**config.mk**
```make
export PLATFORM = ihp-sg13g2
export DESIGN_NAME = line_frame_sequencer_flat
export DESIGN_NICKNAME = d
export VERILOG_FILES = /design/src/rtl/line_frame_sequencer_if.sv /design/src/rtl/line_frame_sequencer.sv /design/src/flat_wrapper.sv
export SDC_FILE = /design/constraint.sdc
export NUM_CORES = 1
export LEC_CHECK = 0
export ABC_AREA = 1
export BUFFER_PORTS_ARGS = -buffer_cell sg13g2_buf_2
export CAP_MARGIN = 10
export CORE_MARGIN = 24
export CORE_UTILIZATION = 54
export CTS_CLUSTER_DIAMETER = 50
export DETAILED_ROUTE_END_ITERATION = 6
export GPL_ROUTABILITY_DRIVEN = 0
export PLACE_DENSITY = 0.8
export SYNTH_ARGS = -nofsm -noshare
export SYNTH_HDL_FRONTEND = slang
export SYNTH_SLANG_ARGS = --single-unit
```
**constraint.sdc**
```tcl
create_clock -name fpga_clk -period 1.22 [get_ports fpga_clk]
set_input_delay 0 -clock fpga_clk [delete_from_list [all_inputs] [get_ports fpga_clk]]
set_output_delay 0 -clock fpga_clk [all_outputs]
set_load 0.01 [all_outputs]
```
**src/rtl/line_frame_sequencer_if.sv**
```systemverilog
// Buffer-fill / line handshake bundle between the line buffer, the frame
// sequencer and the SLM line driver.
interface line_frame_sequencer_if #(
    parameter int FILL_WIDTH     = 7,
    parameter int LINE_CNT_WIDTH = 11
);
    logic [FILL_WIDTH-1:0]     num_words_in_buffer;
    logic                      frame_sync;
    logic                      line_start;
    logic                      line_done;
    logic                      line_of_data_available;
    logic                      next_frame_rdy;
    logic [LINE_CNT_WIDTH-1:0] line_index;
    logic                      frame_done;
    logic                      startup_busy;
    logic                      sync_err;
    logic                      hs_err;

    modport master (
        output num_words_in_buffer, frame_sync, line_start, line_done,
        input  line_of_data_available, next_frame_rdy, line_index, frame_done,
               startup_busy, sync_err, hs_err
    );

    modport slave (
        input  num_words_in_buffer, frame_sync, line_start, line_done,
        output line_of_data_available, next_frame_rdy, line_index, frame_done,
               startup_busy, sync_err, hs_err
    );
endinterface

```
**src/rtl/line_frame_sequencer.sv**
```systemverilog
// Releases buffered display lines one at a time and tracks frame boundaries.
// Define LINE_FRAME_SEQ_AUTOSTART_EN to start frames back-to-back without frame_sync.
module line_frame_sequencer #(
    parameter int FILL_WIDTH      = 7,
    parameter int WORDS_PER_LINE  = 80,
    parameter int LINES_PER_FRAME = 1280,
    parameter int LINE_CNT_WIDTH  = 11,
    parameter int STARTUP_CYCLES  = 16
) (
    input  logic                   fpga_clk,
    input  logic                   reset_all,
    line_frame_sequencer_if.slave  bus
);
    typedef enum logic [2:0] {
        STARTUP,
        IDLE_FRAME,
        WAIT_FILL,
        LINE_READY,
        LINE_ACTIVE
    } state_t;

    localparam int SU_W = (STARTUP_CYCLES > 1) ? $clog2(STARTUP_CYCLES) : 1;
    localparam logic [SU_W-1:0]           SU_LAST     = SU_W'(STARTUP_CYCLES - 1);
    localparam logic [LINE_CNT_WIDTH-1:0] LAST_LINE   = LINE_CNT_WIDTH'(LINES_PER_FRAME - 1);
    localparam logic [FILL_WIDTH-1:0]     FILL_NEEDED = FILL_WIDTH'(WORDS_PER_LINE);

    state_t                    state, state_next;
    logic [SU_W-1:0]           su_cnt, su_cnt_next;
    logic [LINE_CNT_WIDTH-1:0] index_q, index_next;
    logic                      frame_done_q, frame_done_next;
    logic                      sync_err_q, sync_err_next;
    logic                      hs_err_q, hs_err_next;
    logic                      ready_q, idle_q, busy_q;

    always_comb begin
        // NOTE: every variable gets a default first so no path can infer a latch.
        state_next      = state;
        su_cnt_next     = su_cnt;
        index_next      = index_q;
        frame_done_next = 1'b0;
        sync_err_next   = sync_err_q;
        hs_err_next     = hs_err_q;

        // Misplaced handshakes are judged against the current state, never acted on.
        if ((bus.line_start && state != LINE_READY) ||
            (bus.line_done  && state != LINE_ACTIVE))
            hs_err_next = 1'b1;
`ifndef LINE_FRAME_SEQ_AUTOSTART_EN
        if (bus.frame_sync && state != IDLE_FRAME)
            sync_err_next = 1'b1;
`endif

        case (state)
            STARTUP: begin
                if (su_cnt == SU_LAST)
                    state_next = IDLE_FRAME;
                else
                    su_cnt_next = su_cnt + 1'b1;
            end
            IDLE_FRAME: begin
`ifdef LINE_FRAME_SEQ_AUTOSTART_EN
                state_next = WAIT_FILL;
                index_next = '0;
`else
                if (bus.frame_sync) begin
                    state_next = WAIT_FILL;
                    index_next = '0;
                end
`endif
            end
            WAIT_FILL: begin
                if (bus.num_words_in_buffer >= FILL_NEEDED)
                    state_next = LINE_READY;
            end
            LINE_READY: begin
                if (bus.line_start)
                    state_next = LINE_ACTIVE;
            end
            LINE_ACTIVE: begin
                if (bus.line_done) begin
                    if (index_q == LAST_LINE) begin
                        state_next      = IDLE_FRAME;
                        frame_done_next = 1'b1;
                    end else begin
                        state_next = WAIT_FILL;
                        index_next = index_q + 1'b1;
                    end
                end
            end
            default: state_next = STARTUP;
        endcase
    end

    // Status outputs are decoded from the next state so they leave a flop directly.
    always_ff @(posedge fpga_clk) begin
        if (reset_all) begin
            state        <= STARTUP;
            su_cnt       <= '0;
            index_q      <= '0;
            frame_done_q <= 1'b0;
            sync_err_q   <= 1'b0;
            hs_err_q     <= 1'b0;
            ready_q      <= 1'b0;
            idle_q       <= 1'b0;
            busy_q       <= 1'b1;
        end else begin
            // NOTE: non-blocking assignments keep every flop sampling pre-edge values.
            state        <= state_next;
            su_cnt       <= su_cnt_next;
            index_q      <= index_next;
            frame_done_q <= frame_done_next;
            sync_err_q   <= sync_err_next;
            hs_err_q     <= hs_err_next;
            ready_q      <= (state_next == LINE_READY);
            idle_q       <= (state_next == IDLE_FRAME);
            busy_q       <= (state_next == STARTUP);
        end
    end

    assign bus.line_of_data_available = ready_q;
    assign bus.next_frame_rdy         = idle_q;
    assign bus.startup_busy           = busy_q;
    assign bus.line_index             = index_q;
    assign bus.frame_done             = frame_done_q;
    assign bus.sync_err               = sync_err_q;
    assign bus.hs_err                 = hs_err_q;
endmodule

```
**src/flat_wrapper.sv**
```systemverilog
// flat-port wrapper written by rule: the top's interface ports become plain ports
module line_frame_sequencer_flat 
#(
    parameter int FILL_WIDTH      = 7,
    parameter int WORDS_PER_LINE  = 80,
    parameter int LINES_PER_FRAME = 1280,
    parameter int LINE_CNT_WIDTH  = 11,
    parameter int STARTUP_CYCLES  = 16
)
  (fpga_clk, reset_all, bus_num_words_in_buffer, bus_frame_sync, bus_line_start, bus_line_done, bus_line_of_data_available, bus_next_frame_rdy, bus_line_index, bus_frame_done, bus_startup_busy, bus_sync_err, bus_hs_err);
  line_frame_sequencer_if #(.FILL_WIDTH(FILL_WIDTH), .LINE_CNT_WIDTH(LINE_CNT_WIDTH)) bus_i ();
  input  logic fpga_clk;
  input  logic reset_all;
  input wire logic [$bits(bus_i.num_words_in_buffer)-1:0] bus_num_words_in_buffer;
  input wire logic [$bits(bus_i.frame_sync)-1:0] bus_frame_sync;
  input wire logic [$bits(bus_i.line_start)-1:0] bus_line_start;
  input wire logic [$bits(bus_i.line_done)-1:0] bus_line_done;
  output wire logic [$bits(bus_i.line_of_data_available)-1:0] bus_line_of_data_available;
  output wire logic [$bits(bus_i.next_frame_rdy)-1:0] bus_next_frame_rdy;
  output wire logic [$bits(bus_i.line_index)-1:0] bus_line_index;
  output wire logic [$bits(bus_i.frame_done)-1:0] bus_frame_done;
  output wire logic [$bits(bus_i.startup_busy)-1:0] bus_startup_busy;
  output wire logic [$bits(bus_i.sync_err)-1:0] bus_sync_err;
  output wire logic [$bits(bus_i.hs_err)-1:0] bus_hs_err;
  assign bus_i.num_words_in_buffer = bus_num_words_in_buffer;
  assign bus_i.frame_sync = bus_frame_sync;
  assign bus_i.line_start = bus_line_start;
  assign bus_i.line_done = bus_line_done;
  assign bus_line_of_data_available = bus_i.line_of_data_available;
  assign bus_next_frame_rdy = bus_i.next_frame_rdy;
  assign bus_line_index = bus_i.line_index;
  assign bus_frame_done = bus_i.frame_done;
  assign bus_startup_busy = bus_i.startup_busy;
  assign bus_sync_err = bus_i.sync_err;
  assign bus_hs_err = bus_i.hs_err;
  line_frame_sequencer #(.FILL_WIDTH(FILL_WIDTH), .WORDS_PER_LINE(WORDS_PER_LINE), .LINES_PER_FRAME(LINES_PER_FRAME), .LINE_CNT_WIDTH(LINE_CNT_WIDTH), .STARTUP_CYCLES(STARTUP_CYCLES)) u_core (.fpga_clk(fpga_clk), .reset_all(reset_all), .bus(bus_i));
endmodule
```
==> Word-level counts from Yosys, hierarchy flattened <==
Index checks and enable logic that the tools add are counted.
{ "word_totals": {"romBits": 0, "register_bits": 24, "n_memories": 0, "word_cells": 51, "output_inout_bits": 17, "latch_bits": 0, "mem_bits_rw": 0} }
{ "op_classes": {"addsub": 2, "bitwise_logic": 3, "multipliers": 0, "div_mod_pow": 0, "shifts": 0, "order_cmp": 1, "n_eq_ne": 14, "n_mux": 12, "n_reduce_logical": 10} }
{ "ops": {"columns": ["operator", "n"], "rows": [
  ["$mux W11", 3],
  ["$pmux W11 S2", 1],
  ["$mux W3", 5],
  ["$pmux W3 S5", 1],
  ["$add A11 B1 Y11 const B", 1],
  ["$eq A11 B11 Y1 const B", 1],
  ["$eq A3 B2 Y1 const B", 3],
  ["$ge A7 B7 Y1 const B", 1],
  ["$eq A3 B1 Y1 const B", 2],
  ["$logic_not A3 Y1", 2],
  ["$ne A2 B2 Y1 const B", 3],
  ["$add A4 B1 Y4 const B", 1],
  ["$eq A4 B4 Y1 const B", 1],
  ["$reduce_and A4 Y1", 1],
  ["$eq A3 B3 Y1 const B", 1],
  ["$logic_and A1 B1 Y1", 3],
  ["$ne A3 B1 Y1 const B", 1],
  ["$ne A3 B2 Y1 const B", 1],
  ["$ne A3 B3 Y1 const B", 1],
  ["$not A1 Y1", 3],
  ["$reduce_or A3 Y1", 1],
  ["$mux W2", 1],
  ["$reduce_and A2 Y1", 1],
  ["$reduce_bool A2 Y1", 1],
  ["other kinds (2)", 2]
]} }

==> Depth between registers and ports, before layout <==
{ "logic_depth": {"word_depth": 5, "ltp_mapped": 10, "mapped_depth_nobuf": 9} }

==> Worst setup path after synthesis <==
OpenSTA, ideal clock, no wires.
{ "synth_timing": {"path_type": "register to register", "from": "register u_core.index_q[0], in the netlist u_core.bus.line_index[0]", "to": "register u_core.index_q[3], in the netlist u_core.bus.line_index[3]", "setup_time_ns": 0.121, "synth_period_minus_slack_ns": 1.025, "required_ns": 1.099, "n_path_buf": 1, "t_arrival_ns": 0.905, "path_stages_with_launch": 10, "slack_ns": 0.195, "cell_sequence": "dfrbpq_1 -> nand2_2 -> nor3_2 -> nand3_1 -> nand2_2 -> nand2_2 -> buf_8 -> nand2_1 -> nand2_1 -> nor2_1"} }
{ "synth_via": {"elab_chain_len": 4} }
{ "synth_rtl": {"columns": ["element", "line", "rtl"], "rows": [
  ["start: declaration", "line_frame_sequencer.sv:29", "logic [LINE_CNT_WIDTH-1:0] index_q, index_next;"],
  ["start signal: assignment", "line_frame_sequencer.sv:110", "index_q <= index_next;"],
  ["$add A11 B1 Y11", "line_frame_sequencer.sv:86", "index_next = index_q + 1'b1;"],
  ["$mux W11", "line_frame_sequencer.sv:81", "if (index_q == LAST_LINE) begin"],
  ["$mux W11", "line_frame_sequencer.sv:80", "if (bus.line_done) begin"],
  ["$pmux W11 S2", "line_frame_sequencer.sv:53", "case (state)"]
]} }
Parallel ways exist; a longest one is shown, timed or not. The select of a mux whose other input is x is not followed.
A chain may end at the register's enable or synchronous reset.

==> Worst setup path in the final report <==
{ "layout_timing": {"from": "register u_core.state[0]", "to": "register u_core.index_q[2], in the netlist u_core.bus.line_index[2]"} }
{ "layout_via": {"elab_chain_len": 3} }
{ "layout_rtl": {"columns": ["element", "line", "rtl"], "rows": [
  ["start: declaration", "line_frame_sequencer.sv:27", "state_t state, state_next;"],
  ["start signal: assignment", "line_frame_sequencer.sv:108", "state <= state_next;"],
  ["$eq A3 B3 Y1 / $eq A3 B1 Y1 (equally long branches)", "line_frame_sequencer.sv:53", null],
  ["$ne A2 B2 Y1 (no source line) / $reduce_bool A2 Y1 (equally long branches)", null, null],
  ["$reduce_and A4 Y1 (no source line)", null, null]
]} }
Parallel ways exist; a longest one is shown, timed or not.

==> out/qor.yml <==
status:
  status: "completed"
final_layout:
  fin_area_sq_mm: 0.00284
  diodes: 0
  layout_commonest_cell: "buf_2"
  most-common-layout-cells: "buf_2, nand2_1, tiehi"
  drive_above_1_share: 0.211
  areaGrowthSynthToFinish_pct: 25.2
  final_nets: 237
  fin_cells: 223
timing:
  drv_slew: 0
  final.setup.worst_slack_ns: 0.108
  finalCritPeriodShare: 0.912
  period_minus_slack_ns: 1.11
  relSlewSlack: 0.934
  max_freq_mhz: 899
  hold_violations: 0
  rsz0062_at_grt: "no"
  setup_violations: 0
  hold_slack_ns: 0.0458
  drv_fanout: 0
  finalSetupTns_ns: 0
  fin_skew_ns: 0.00807
  worst_pin_slew_ns: 0.166
critical_path:
  cp_max_fo: 6
  r2r_slack_ns: 0.11
  path_class: "flop to flop"
  worst-r2r-cell-count: 9
  end_kind: "flop"
  critPathLaunch: "u_core.state[0]$_SDFF_PP0_"
  critPathBufInv: 3
  crit_end: "u_core.bus.line_index[2]$_SDFFE_PP0P_"
  r2r_start: "u_core.state[0]$_SDFF_PP0_"
  required_ns: 1.29
  crit_chain: "nor3_1 -> inv_1 -> nor2b_2 -> nand2_2 -> nand2_2 -> buf_1 -> buf_1 -> nand2_1 -> a21oi_1"
  critPathMaxStageDelay_ns: 0.23
  rr_endpoint: "u_core.bus.line_index[2]$_SDFFE_PP0P_"
  crit_slowest_cell: "dfrbpq_1"
  critical_path_depth: 9
  arrival_ns: 1.18
  critPathLaunchType: "flop"
  path_delay_family: "simple AND/OR/NAND/NOR gates"
route:
  drtIter0Drc: 60
  vias_per_cell: 5.10
  drtPass1Iterations: 4
  drtAntennaViolNets: 0
  route.detailed.drc: 0
  wire_per_inst_microns: 18.3
  routed_wl_microns: 4080
  vias: 1138
clock_network:
  clockBufferDepth: 2
  cts.root.buffer_cell: "buf_2"
  clk_latency_ns: 0.20
  clk_pin_slew_ns: 0.07
  cts_tree: "done"
  clkSinkCount: 24
  htreeDepth: 2
  cts_buffers: 5
placed_design:
  dpl_cell_area_sq_mm: 0.00271
  pre_cts_slack_ns: 0.0706
  dp_hpwl_microns: 3340
  dpl.cell_count: 211
  portBuffers: 24
power:
  ir_drop_mv: 4.89
  cellPowerDensity_mw_per_mm2: 476
  leakage_nw: 82.3
floorplanning:
  start_util: 0.580
  dieArea_sq_mm: 0.0127
  core.rowCount: 16
  coreArea_sq_mm: 0.00392
  die_h_microns: 113
  num_io_pins: 29
  dieWidth_microns: 113
  tap_cells: 0
synthesis:
  ys_seq_area_frac: 0.518
  syn_avg_cell_area_sq_um: 14.4
  synth_cell_types: 22
  netlist_area_sq_mm: 0.00227
  ys_ff_latch: 24
  syn_inst: 158
  yosysWarningCount: 1
global_route:
  antenna_found_initial: 0
  gr-total-overflow: 0
  track_usage: 0.0468
  grt_pass1_wl_microns: 6540
  grt_max_degree: 9
  grt_pass1_vias: 1160
run:
  maxCapViolCount: 0
min_path:
  hold_class: "input pin to flop"
-- repair_timing --
action	CTS	global route
hold buffers	2	0
resized for setup	0	5
setup endpoints to repair	0	7
hold endpoints to repair	3	0
setup buffers	0	5
-- per-layer routing --
layer	vias to the layer above	wire length, microns	GRT usage	share of wire
Metal4	0	96	0.000759	0.024
Metal3	28	1660	0.0696	0.41
Metal5	-	0	0	0
Metal1	632	-	-	-
Metal2	478	2320	0.123	0.57
-- cell usage after synthesis (all sizes together) --
cell type	number	area, sq um
nand2	34	269
dfrbpq	24	1180
nor2	24	181
a21oi	21	191
inv	21	116
nand3	8	72.6
nor3	7	70.8
nor2b	6	54.4
o21ai	4	36.3
buf	3	45.4
a22oi	1	10.8
and2	1	9.07
nand2b	1	9.07
nand3b	1	12.7
nand4	1	10.9
tiehi	1	7.26
-- cell type report --
cell class                 instances  area (sq um)
multi-input combinational        109           945
timing repair buffer              40           386
sequential                        24          1180
tie                               24           174
fill                             186          1070
clock buffer                       5          45.4
inverter                          21           116
-- cells by family (layout without fill, tap and decap cells) --
group           Yosys count  after routing  synth area share
flops                    24             24             0.518
compound gates           26             26             0.105
simple gates             83             83             0.304
buf+inv                  24             66            0.0711
other cells               1             24           0.00319
-- power breakdown --
| group | internal [mW] | switching, mW |
|---|---|---|
| Clock | 0.0821 | 0.154 |
| Combinational | 0.0222 | 0.0295 |
| Sequential | 1.06 | 0.00495 |
-- worst reg2reg max path, delay by kind of cell, from the launching register on --
| family | cells | stage delay [ns] |
|---|---|---|
| buffers and inverters | 3 | 0.23 |
| AOI/OAI and AO/OA | 1 | 0.07 |
| DFF | 1 | 0.23 |
| and+or+nand+nor | 5 | 0.46 |
-- metrics by stage --
| stage | total power [mW] | util |
|---|---|---|
| floorplan | 1.11 | - |
| global placement | 1.13 | 0.691 |
| detailed placement | 1.13 | 0.691 |
| CTS | 1.36 | 0.711 |
| global route | 1.40 | 0.726 |
| finish | 1.35 | 0.726 |
-- worst min-delay path by stage --
stage                   startpoint                                     to  slack [ns]  cells past startpoint
finish               bus_line_done         u_core.bus.hs_err$_SDFFE_PP0P_        0.05                      3
global route         bus_line_done         u_core.bus.hs_err$_SDFFE_PP0P_        0.04                      3
CTS                  bus_line_done         u_core.bus.hs_err$_SDFFE_PP0P_        0.04                      3
detailed placement       reset_all  u_core.bus.line_index[2]$_SDFFE_PP0P_        0.16                      2
global placement         reset_all  u_core.bus.line_index[2]$_SDFFE_PP0P_        0.16                      2
floorplan           bus_frame_sync       u_core.bus.sync_err$_SDFFE_PP0P_        0.13                      2
-- flip-flops by register name, summed over array words and instances, names as in the netlist --
signal / flops
u_core.bus.line_of_data_available: 1
u_core.su_cnt: 4
u_core.bus.hs_err: 1
u_core.bus.line_index: 11
u_core.bus.sync_err: 1
u_core.state: 3
u_core.bus.startup_busy: 1
u_core.bus.frame_done: 1
u_core.bus.next_frame_rdy: 1
Note: power is estimated with default switching activity, not from simulation.
